$ cat src/rtl/hazard_ctrl.sv
// Hazard, stall and forwarding controller: stall FSM for load-use bubbles, data-cache waits
// and halt, EX operand forwarding selects, and stall/flush performance counters.
module hazard_ctrl #(
   parameter int unsigned REGW     = 5,
   parameter int unsigned NFWD     = 2,
   parameter int unsigned LOAD_LAT = 1,
   parameter int unsigned CNTW     = 32,
   parameter int unsigned FSELW    = $clog2(NFWD + 1)
) (
   input  logic                   CLK,
   input  logic                   RST,
   input  logic                   ihit,
   input  logic                   dhit,
   input  logic                   mem_req,
   input  logic                   br_taken,
   input  logic                   halt,
   input  logic [REGW-1:0]        id_rs,
   input  logic [REGW-1:0]        id_rt,
   input  logic [REGW-1:0]        idex_dst,
   input  logic                   idex_wen,
   input  logic                   idex_ld,
   input  logic [REGW-1:0]        ex_rs,
   input  logic [REGW-1:0]        ex_rt,
   input  logic [NFWD*REGW-1:0]   dst_vec,
   input  logic [NFWD-1:0]        wen_vec,
   output logic                   pc_stall,
   output logic [3:0]             stall,
   output logic [3:0]             flush,
   output logic [FSELW-1:0]       fwd_a,
   output logic [FSELW-1:0]       fwd_b,
   output logic [CNTW-1:0]        stall_cnt,
   output logic [CNTW-1:0]        flush_cnt
);

   // Counter only ever holds LOAD_LAT-1 down to 1.
   localparam int unsigned LCW = (LOAD_LAT > 1) ? $clog2(LOAD_LAT) : 1;

   typedef enum logic [1:0] {StRun, StLdStall, StDWait, StHalted} state_e;

   state_e           state_q, state_d;
   logic [LCW-1:0]   lat_q, lat_d;
   logic             ret_ld_q, ret_ld_d;
   logic [CNTW-1:0]  stall_cnt_q, flush_cnt_q;
   logic             luh, dmiss;

   assign luh   = idex_ld & idex_wen & (idex_dst != '0) &
                  ((idex_dst == id_rs) | (idex_dst == id_rt));
   assign dmiss = mem_req & ~dhit;

   always_comb begin
      state_d  = state_q;
      lat_d    = lat_q;
      ret_ld_d = ret_ld_q;
      pc_stall = 1'b0;
      stall    = 4'b0000;
      flush    = 4'b0000;
      if (RST) begin
         pc_stall = 1'b1;
         flush    = 4'b1111;
      end else begin
         unique case (state_q)
            StRun: begin
               if (halt) begin
                  pc_stall = 1'b1;
                  stall    = 4'b1111;
                  state_d  = StHalted;
               end else if (dmiss) begin
                  pc_stall = 1'b1;
                  stall    = 4'b1111;
                  ret_ld_d = 1'b0;
                  state_d  = StDWait;
               end else if (br_taken) begin
                  flush = 4'b0011;
               end else if (luh) begin
                  pc_stall = 1'b1;
                  stall    = 4'b0001;
                  flush    = 4'b0010;
                  lat_d    = LCW'(LOAD_LAT - 1);
                  if (LOAD_LAT > 1) state_d = StLdStall;
               end else if (!ihit) begin
                  pc_stall = 1'b1;
                  flush    = 4'b0001;
               end
            end
            StLdStall: begin
               if (dmiss) begin
                  // Freeze the bubble; the counter resumes after the cache wait.
                  pc_stall = 1'b1;
                  stall    = 4'b1111;
                  ret_ld_d = 1'b1;
                  state_d  = StDWait;
               end else if (br_taken) begin
                  flush   = 4'b0011;
                  state_d = StRun;
               end else begin
                  pc_stall = 1'b1;
                  stall    = 4'b0001;
                  flush    = 4'b0010;
                  lat_d    = lat_q - LCW'(1);
                  if (lat_q == LCW'(1)) state_d = StRun;
               end
            end
            StDWait: begin
               if (dhit) begin
                  state_d = ret_ld_q ? StLdStall : StRun;
               end else begin
                  pc_stall = 1'b1;
                  stall    = 4'b1111;
               end
            end
            StHalted: begin
               pc_stall = 1'b1;
               stall    = 4'b1111;
            end
            default: state_d = StRun;
         endcase
      end
   end

   // Descending scan so the lowest-numbered matching producer wins.
   always_comb begin
      fwd_a = '0;
      fwd_b = '0;
      for (int k = NFWD - 1; k >= 0; k--) begin
         if (wen_vec[k] && (dst_vec[k*REGW +: REGW] != '0)) begin
            if (dst_vec[k*REGW +: REGW] == ex_rs) fwd_a = FSELW'(k + 1);
            if (dst_vec[k*REGW +: REGW] == ex_rt) fwd_b = FSELW'(k + 1);
         end
      end
   end

   always_ff @(posedge CLK) begin
      if (RST) begin
         state_q     <= StRun;
         lat_q       <= '0;
         ret_ld_q    <= 1'b0;
         stall_cnt_q <= '0;
         flush_cnt_q <= '0;
      end else begin
         state_q  <= state_d;
         lat_q    <= lat_d;
         ret_ld_q <= ret_ld_d;
         if (pc_stall && (state_q != StHalted)) stall_cnt_q <= stall_cnt_q + CNTW'(1);
         if (flush[1]) flush_cnt_q <= flush_cnt_q + CNTW'(1);
      end
   end

   assign stall_cnt = stall_cnt_q;
   assign flush_cnt = flush_cnt_q;

endmodule

$ cat config.mk
export PLATFORM = ihp-sg13g2
export DESIGN_NAME = hazard_ctrl
export DESIGN_NICKNAME = d
export VERILOG_FILES = /design/src/rtl/hazard_ctrl.sv
export SDC_FILE = /design/constraint.sdc
export NUM_CORES = 1
export LEC_CHECK = 0
export ABC_CLOCK_PERIOD_IN_PS = 2130
export BUFFER_PORTS_ARGS = -buffer_cell sg13g2_buf_4
export CAP_MARGIN = 20
export CORE_MARGIN = 24
export CORE_UTILIZATION = 45
export DETAILED_ROUTE_END_ITERATION = 7
export GPL_ROUTABILITY_DRIVEN = 0
export GPL_TIMING_DRIVEN = 0
export PLACE_DENSITY = 0.7
export SETUP_SLACK_MARGIN = 0.2
export SLEW_MARGIN = 20
export SYNTH_ARGS = -nofsm -noshare
export SYNTH_HDL_FRONTEND = slang
export SYNTH_SLANG_ARGS = --single-unit
export TNS_END_PERCENT = 10
$ cat constraint.sdc
create_clock -name CLK -period 2.13 [get_ports CLK]
set_clock_uncertainty 0.15 [all_clocks]
set_input_delay 0.1065 -clock CLK [delete_from_list [all_inputs] [get_ports CLK]]
set_output_delay 0.1065 -clock CLK [all_outputs]
set_load 0.02 [all_outputs]
==> results.yml, run 1 <==
run_status:
  status: "complete, but fails checks"
  violations: "max-fanout violations"
min_path:
  hp-start: "dhit"
  min_path_type: "primary input to register"
  hold_depth: 5
  min_to: "state_q[1]"
sta:
  fmax_mhz: 530
  min_period_over_period_pct: 88.5
  rsz0062_at_grt: "true"
  finalMaxSlewViolations: 0
  slew-limit-headroom_pct: 89.2
  fin_ws_ns: 0.244
  tightest_slew_ns: 0.271
  period_minus_slack_ns: 1.89
  finalSetupViolations: 0
  drv_fanout: 1
  hold_viol_final: 0
critical_path:
  cp-end-kind: "register"
  r2r_end: "stall_cnt[19]"
  path_max_fanout: 8
  rr_startpoint: "state_q[1]"
  crit_path_start_kind: "register"
  reg2reg_depth: 13
  r2r_slack_ns: 0.24
  required_ns: 2.19
  cp.arrival_ns: 1.94
  criticalPathCategory: "register to register"
power_and_ir_drop:
  p_per_area_nw_per_um2: 283
  ir_drop_mv: 6.10
  p_leak_nw: 445
drt:
  wl_metal3_mm: 7.81
  drt_first_pass_iters: 4
  vias: 4157
  via_per_inst: 5.55
  ant_nets: 0
  metal4WireLength_um: 393
  wl_mm: 19.1
  drt_iter0_drc: 265
  dr.max_layer_used: "Metal4"
  drc_errors: 0
  drt-metal2-wl_mm: 10.9
  wl_per_cell_um: 25.6
finish:
  finalNetCount: 785
  final_common_cell: "buf_4"
  n_antenna_cell: 0
  area_growth_pct: 40.0
  stdcell_area_um2: 10800
  layout-drive-gt1-share_pct: 23.2
  final_cell_mix: "buf_4, dfrbpq_1, tiehi"
clocking:
  numClockSinks: 68
  cts_tree: "built"
  clock_path_buffers: 2
  cts-root-buf: "buf_4"
  numCtsBuffers: 17
  clkTransAtPathRegs_ns: 0.03
  clk_latency_ns: 0.33
  h-tree-depth: 4
placement:
  portBuffers: 121
  pre_cts_ws_ns: -0.0630
  place_area_um2: 10100
  dp_hpwl_mm: 15.6
global_routing:
  grt_pass1_vias: 4232
  grt_pass1_wl_mm: 29.4
  grt_overflow_total: 0
  grtUsageTotal_pct: 8.14
  grt_max_degree: 17
  grt_antenna_before_repair: 0
floorplanning:
  start_util_pct: 45.9
  die_w_um: 179
  placeableCoreArea_um2: 16800
  ioPinCount: 123
  n_tap_cell: 0
  rows: 34
  die_h_um: 179
  die_area_um2: 32100
logic_synthesis:
  synth_area_um2: 7740
  syn_inst: 496
  yosys.area.top_type: "dfrbpq_1"
  synth_top_cell_area_share_pct: 43.1
  ys_types: 36
  synth-seq-cells: 68
  yosysSeqAreaShare_pct: 43.1
  yosys_warnings: 1
  synth.avg_cell_area_um2: 15.6
  yosys-top-cells-area: "dfrbpq_1, xor2_1, nor2_1"
flow_run:
  max_cap_viol_count: 0
metrics by stage:
stage	hold slack (ns)	power (mW)	setup TNS, ns	instances	utilization (%)
finish	0.0226	3.07	0	749	64.3
global route	0.0427	3.18	0	749	64.3
CTS	0.00876	3.07	0	744	63.8
detailed placement	0.150	2.10	-0.370	704	60.1
global placement	0.136	2.08	0	684	59.3
floorplan	0.115	1.95	0	563	-
critical path, stage by stage (launching register included):
cell	delay (ns)
dfrbpq_1	0.19
buf_8	0.08
buf_2	0.12
nor2_1	0.08
a221oi_1	0.21
and2_1	0.14
buf_4	0.11
a21oi_2	0.11
nor2_2	0.11
buf_8	0.11
buf_8	0.07
buf_2	0.13
o21ai_1	0.11
a21oi_1	0.07
flip-flops by register name, summed over array words and instances (netlist names):
register and count:
stall_cnt 32, state_q 2, lat_q 1, ret_ld_q 1
flush_cnt 32
kinds of logic after synthesis:
group,count (synthesis),synth area share (%)
AND/OR/NAND/NOR,229,28.5
AO/OA/AOI/OAI,77,9.50
flip-flops,68,43.1
XOR/XNOR,62,11.6
buffers and inverters,50,5.14
multiplexers,9,2.11
other,1,0.0938
layout make-up:
class                   count  area [µm²]
plain buffers              32         299
clock buffers              17         392
inverters                  18        99.8
repair buffers            157        2140
clock inverters            12        65.3
flip-flops and latches     68        3330
fillers                   875        6010
tie cells                  68         494
multi-input cells         377        4010
cells in the mapped netlist:
cell      instances
a21oi_1          31
or3_1            18
dfrbpq_1         68
and3_1            3
and3_2            3
nor2_1           56
buf_2             7
buf_1            20
nand4_1          24
xor2_1           46
buf_8             2
mux2_1            9
a21oi_2           3
nor4_1            6
and4_1            5
inv_1            18
nand2_1          20
o21ai_1          37
a22oi_1           3
nand3_1          28
nor3_2            1
nor3_1           18
tiehi             1
or2_1             2
and4_2            2
nor2b_1           9
a21o_1            1
buf_4             3
or4_1             6
nand3b_1          3
nor4_2            2
xnor2_1          16
nand2b_1          4
nor2_2            2
and2_1           17
a221oi_1          2
metal layers:
layer,vias to the layer above,global-route usage (%)
Metal5,-,0
Metal1,2208,-
Metal3,72,11.7
Metal2,1877,22.1
Metal4,0,0
what timing repair did:
item	CTS	global route
setup buffers	2	5
pin swaps	2	3
endpoints found under the hold margin	12	0
resized for setup	4	9
hold buffers	9	0
endpoints found under the setup margin	21	30
how the worst max path moves through the flow:
stage | endpoint | cells after the start | slack, ns | from
after floorplan | flush_cnt[31] | 7 | 0.45 | flush_cnt[3]
after global routing | stall_cnt[21] | 13 | 0.14 | state_q[1]
final | stall_cnt[19] | 13 | 0.24 | state_q[1]
after detailed placement | stall_cnt[21] | 13 | -0.06 | state_q[1]
after CTS | flush[1] | 11 | 0.17 | state_q[0]
after global placement | flush_cnt[31] | 7 | 0.31 | flush_cnt[1]
power breakdown:
part	switching [mW]	total [mW]	internal, mW
registers	0.0161	1.77	1.75
logic	0.170	0.337	0.167
clock network	0.378	0.960	0.582
No activity file was read; power rests on OpenSTA's default activity.
==> run 2, diff against run 1 <==
- BUFFER_PORTS_ARGS: -buffer_cell sg13g2_buf_4 -> unset
- CORE_UTILIZATION: 45 -> 55
- DONT_BUFFER_PORTS: unset -> 1
- PLACE_DENSITY: 0.7 -> 0.73
==> run 2 against run 1 <==
Against the previous run: the flow still finishes with violations (max-fanout violations); sequential power about the same; non-clock buffer count down 117; count of clock-buffer cells in the layout unchanged; global-route usage up 0.35 points; combinational power down 28%; die area down 13%; critical path depth down 2; sequential share of layout area up 5.8 points; hold slack better by 0.036 ns; utilization up 3.8 points; cell area down 16%; sequential cell count unchanged; critical endpoint is now stall_cnt[10]; largest power group unchanged.
==> results.yml, run 2 (synthesis results as in run 1) <==
sta:
  finalMaxSlewViolations: 0
  tightest_slew_ns: 0.538
  slew-limit-headroom_pct: 78.5
  drv_fanout: 1
  finalSetupViolations: 0
  final.setup.tns_ns: 0
  hold_viol_final: 0
  fmax_mhz: 542
  period_minus_slack_ns: 1.85
  rsz0062_at_grt: "true"
  min_period_over_period_pct: 86.6
critical_path:
  crit_path_start_kind: "register"
  criticalPathCategory: "register to register"
  required_ns: 2.19
  cp-end-kind: "register"
  cp.arrival_ns: 1.91
  reg2reg_depth: 11
  path_max_fanout: 8
  rr_startpoint: "state_q[0]"
  startpoint: "state_q[0]"
clocking:
  numCtsBuffers: 17
  h-tree-depth: 4
  cts-root-buf: "buf_4"
  clock_path_buffers: 2
  numClockSinks: 68
  clkTransAtPathRegs_ns: 0.03
  cts_tree: "built"
  clk_latency_ns: 0.33
global_routing:
  grt_overflow_total: 0
  grt_antenna_before_repair: 0
  grt_max_degree: 17
  grt_pass1_vias: 3876
  grt_pass1_wl_mm: 27.0
  grtUsageTotal_pct: 8.49
placement:
  dp_hpwl_mm: 14.0
  portBuffers: 0
  dp_cells: 583
floorplanning:
  n_tap_cell: 0
  die_area_um2: 27800
  start_util_pct: 57.5
  placeableCoreArea_um2: 13400
  rows: 30
  die_w_um: 167
  die_h_um: 167
  ioPinCount: 123
drt:
  vias: 3860
  ant_nets: 0
  via_per_inst: 6.11
  drt_first_pass_iters: 5
  wl_per_cell_um: 27.4
  drc_errors: 0
  wl_mm: 17.3
  drt_iter0_drc: 223
run_status:
  status: "complete, but fails checks"
  violations: "max-fanout violations"
finish:
  final_common_cell: "tiehi"
  n_fill_cell: 646
  area_growth_pct: 18.3
  stdcell_count: 632
  finalNetCount: 668
  seqCellArea_um2: 3350
  layout-drive-gt1-share_pct: 9.97
  n_antenna_cell: 0
  final_cell_mix: "tiehi, dfrbpq_1, nor2_1"
  multi_input_area_um2: 4010
power_and_ir_drop:
  p_leak_nw: 316
  ir_drop_mv: 5.53
  p_per_area_nw_per_um2: 325
flow_run:
  max_cap_viol_count: 0
min_path:
  hp-start: "halt"
  hold_depth: 5
  min_path_type: "primary input to register"
-- run 2: power breakdown --
| part | switching, mW | internal, mW |
|---|---|---|
| Clock | 0.369 | 0.582 |
| Combinational | 0.135 | 0.109 |
| Sequential | 0.0257 | 1.75 |
| Total | 0.529 | 2.45 |
-- run 2: layout make-up --
type / instances / share of cell area (%)
clock buffer: 17 / 4.28
timing repair buffer: 40 / 4.90
buffer: 32 / 3.27
tie: 68 / 5.39
multi-input combinational: 377 / 43.8
inverter: 18 / 1.07
clock inverter: 12 / 0.714
sequential: 68 / 36.6
-- run 2: worst max-delay path, cell delays in order, from the launching register on --
cell and delay (ns):
dfrbpq_1 0.19, buf_2 0.09, buf_2 0.11, or2_1 0.15
nor2_2 0.09, a21oi_1 0.13, a21oi_2 0.16, buf_1 0.10
o21ai_1 0.05, buf_2 0.12, nor4_1 0.15, mux2_1 0.21
-- run 2: metal layers --
layer	up-vias	GRT usage [%]	wire (µm)
Metal3	110	11.7	6780
Metal2	1775	23.4	9910
Metal5	-	0	4
Metal1	1973	-	-
Metal4	2	0.239	632
-- run 2: metrics by stage --
step | setup slack [ns] | power (mW) | utilization (%) | hold slack (ns) | area, µm²
floorplan | 0.453 | 1.95 | - | 0.115 | 8220
global placement | 0.202 | 1.99 | 61.2 | 0.132 | 8220
detailed placement | -0.0489 | 2.00 | 62.2 | 0.142 | 8370
CTS | 0.158 | 2.98 | 67.2 | 0.0334 | 9040
global route | 0.138 | 3.08 | 68.1 | 0.0805 | 9150
finish | 0.285 | 2.98 | 68.1 | 0.0585 | 9150
-- run 2: worst paths after layout --
check	endpoint	slack [ns]
worst max-delay path	stall_cnt[10]	0.28
worst min-delay path	flush_cnt[0]	0.06
worst max register to register	stall_cnt[10]	0.28
worst min register to register	ret_ld_q	0.17
-- run 2: repair_timing --
action	4_1_cts	5_1_grt
setup endpoints to repair	23	35
hold buffers	12	0
resized for setup	3	21
pin swaps	3	6
hold endpoints to repair	10	0
setup buffers	2	6
==> run 3, diff against run 2 <==
- ABC_AREA: unset -> 1
- CTS_CLUSTER_SIZE: unset -> 6
==> run 3 against run 2 <==
Against the previous run: the run ends with max-fanout violations, negative setup slack unresolved; utilization rose by 6.0 points; power fell by 1.1%; sequential power barely moved; first-iteration DRC count fell by 22%; via count fell by 4.7%; global-route usage barely moved; register-to-register slack got worse by 0.35 ns; synthesized area fell by 10%; clock power fell by 0.6%; sequential share of layout area rose by 0.23 points; maximum frequency fell by 16%; highest routed layer is now Metal4.
==> results.yml, run 3 <==
run_status:
  status: "complete, but fails checks"
  violations: "max-fanout violations, negative setup slack"
sta:
  finalSetupViolations: 6
  slew-limit-headroom_pct: 77.9
  min_period_over_period_pct: 103
  finalMaxSlewViolations: 0
  tightest_slew_ns: 0.554
  fmax_mhz: 456
  drv_fanout: 1
  fin_ws_ns: -0.0649
  rsz0062_at_grt: "true"
  period_minus_slack_ns: 2.19
  hold_viol_final: 0
finish:
  seqCellArea_um2: 3350
  multi_input_area_um2: 3410
  final_common_cell: "buf_1"
  final_cell_mix: "buf_1, nor2_1, tiehi"
  n_fill_cell: 552
  n_antenna_cell: 0
  layout-drive-gt1-share_pct: 20.4
  area_growth_pct: 31.1
  stdcell_count: 682
  finalNetCount: 718
  fin_util_pct: 74.0
logic_synthesis:
  yosysSeqAreaShare_pct: 47.9
  muxShareOfSynthArea_pct: 0
  synth_top_cell_area_share_pct: 47.9
  synthSimpleGateAreaFrac_pct: 36.2
  yosys_warnings: 1
  yosys.area.top_type: "dfrbpq_1"
  synth_xor_xnor_area_share_pct: 6.26
  syn_inst: 482
  yosysMostFrequentCell: "nor2_1"
  synth_area_um2: 6950
  yosys-top-cells-area: "dfrbpq_1, nor2_1, nor3_1"
  synth_top_flop_cell: "dfrbpq_1"
  synth.avg_cell_area_um2: 14.4
  synthTopCellsByCount: "nor2_1, dfrbpq_1, nor3_1, inv_1, nand2_1"
  ys_types: 29
  synth-seq-cells: 68
  synth_comb_area_leader: "simple AND/OR/NAND/NOR gates"
  synth_compound_area_share_pct: 3.13
floorplanning:
  ioPinCount: 123
  placeableCoreArea_um2: 12300
  rows: 29
  die_area_um2: 25700
  die_h_um: 160
  die_w_um: 160
  start_util_pct: 56.5
  n_tap_cell: 0
clocking:
  cts_tree: "built"
  clock_path_buffers: 2
  clkTransAtPathRegs_ns: 0.03
  h-tree-depth: 4
  clk_latency_ns: 0.32
  cts-root-buf: "buf_4"
  numCtsBuffers: 17
  numClockSinks: 68
critical_path:
  crit_path_start_kind: "register"
  required_ns: 2.19
  cp.arrival_ns: 2.25
  cp-end-kind: "register"
  criticalPathCategory: "register to register"
  path_max_fanout: 4
power_and_ir_drop:
  intPower_mw: 2.43
  p_leak_nw: 250
  comb_power_share_pct: 7.5
  pwr-share-clk_pct: 32.1
  p_sw_share_pct: 17.4
  seq_power_share_pct: 60.4
  netSwitchingPower_uw: 511
  p_per_area_nw_per_um2: 323
  ir_drop_mv: 7.53
  finalPower_mw: 2.94
drt:
  drt_iter0_drc: 174
  wl_mm: 16.4
  drc_errors: 0
  wl_per_cell_um: 24.0
  ant_nets: 0
  drt_first_pass_iters: 4
  via_per_inst: 5.39
  vias: 3678
global_routing:
  grtUsageTotal_pct: 8.45
  grt_pass1_vias: 3606
  grt_overflow_total: 0
  grt_max_degree: 17
  grt_antenna_before_repair: 0
  grt_pass1_wl_mm: 24.7
placement:
  dp_hpwl_mm: 11.9
  portBuffers: 0
  dp_cells: 557
min_path:
  min_path_type: "primary input to register"
flow_run:
  max_cap_viol_count: 0
[run 3: metal layers]
| metal | wire length [µm] | global-route usage [%] | vias up |
|---|---|---|---|
| Metal1 | - | - | 1948 |
| Metal2 | 9630 | 23.2 | 1632 |
| Metal3 | 6190 | 11.8 | 98 |
| Metal4 | 559 | 0.0522 | 0 |
| Metal5 | 0 | 0 | - |
[run 3: stage by stage]
step	TNS [ns]	hold slack, ns	instance area [µm²]	setup WS (ns)
2_1_floorplan	0	0.129	7440	0.185
3_3_place_gp	-0.453	0.144	7440	-0.144
3_5_place_dp	-1.39	0.149	7500	-0.208
4_1_cts	0	0.00103	8790	0.0331
5_1_grt	-2.56	0.0198	9120	-0.197
6_report	-0.248	0.00839	9120	-0.0649
[run 3: logic make-up (layout without fill, tap and decap cells)]
logic type / Yosys count / after routing
AO/OA/AOI/OAI: 24 / 24
XOR/XNOR: 30 / 30
buffers and inverters: 75 / 208
flip-flops: 68 / 68
other: 1 / 68
AND/OR/NAND/NOR: 284 / 284
[run 3: what timing repair did]
item,4_1_cts,5_1_grt
gates cloned,0,0
setup buffers,68,16
setup endpoints to repair,29,43
hold buffers,12,0
pin swaps,24,40
endpoints found under the hold margin,8,0
gates resized for setup,36,58
[run 3: path summary, 6_finish.rpt]
kind | end | from | depth (start not counted) | slack [ns]
max | flush_cnt[31] | flush_cnt[1] | 19 | -0.06
min reg2reg | flush_cnt[3] | flush_cnt[3] | 2 | 0.21
max reg2reg | flush_cnt[31] | flush_cnt[1] | 19 | -0.06
min | stall_cnt[10] | RST | 3 | 0.008
[run 3: worst max-delay path, stage by stage, from the launching register on]
cell	delay, ns
dfrbpq_2	0.24
inv_2	0.05
nor4_2	0.15
nand3_1	0.17
nor3_2	0.12
nand4_1	0.19
buf_1	0.11
buf_1	0.06
buf_1	0.06
buf_2	0.07
buf_1	0.07
buf_2	0.07
buf_2	0.07
buf_2	0.07
buf_2	0.08
buf_1	0.07
buf_2	0.09
inv_4	0.03
and3_1	0.11
nor3_1	0.04
[run 3: cell type report]
class | count | share of cell area [%]
Buffer | 13 | 1.39
Clock buffer | 17 | 4.30
Inverter | 62 | 4.04
Tie cell | 68 | 5.41
Timing Repair Buffer | 104 | 9.99
Sequential cell | 68 | 36.8
Clock inverter | 12 | 0.716
Multi-Input combinational cell | 338 | 37.4
[run 3: power groups by stage]
stage	Combinational (mW)	Sequential, mW	Clock (mW)
6_report	0.221	1.78	0.945
5_1_grt	0.243	1.78	1.03
4_1_cts	0.204	1.78	0.963
3_3_place_gp	0.157	1.79	0
3_5_place_dp	0.165	1.79	0
2_1_floorplan	0.133	1.78	0
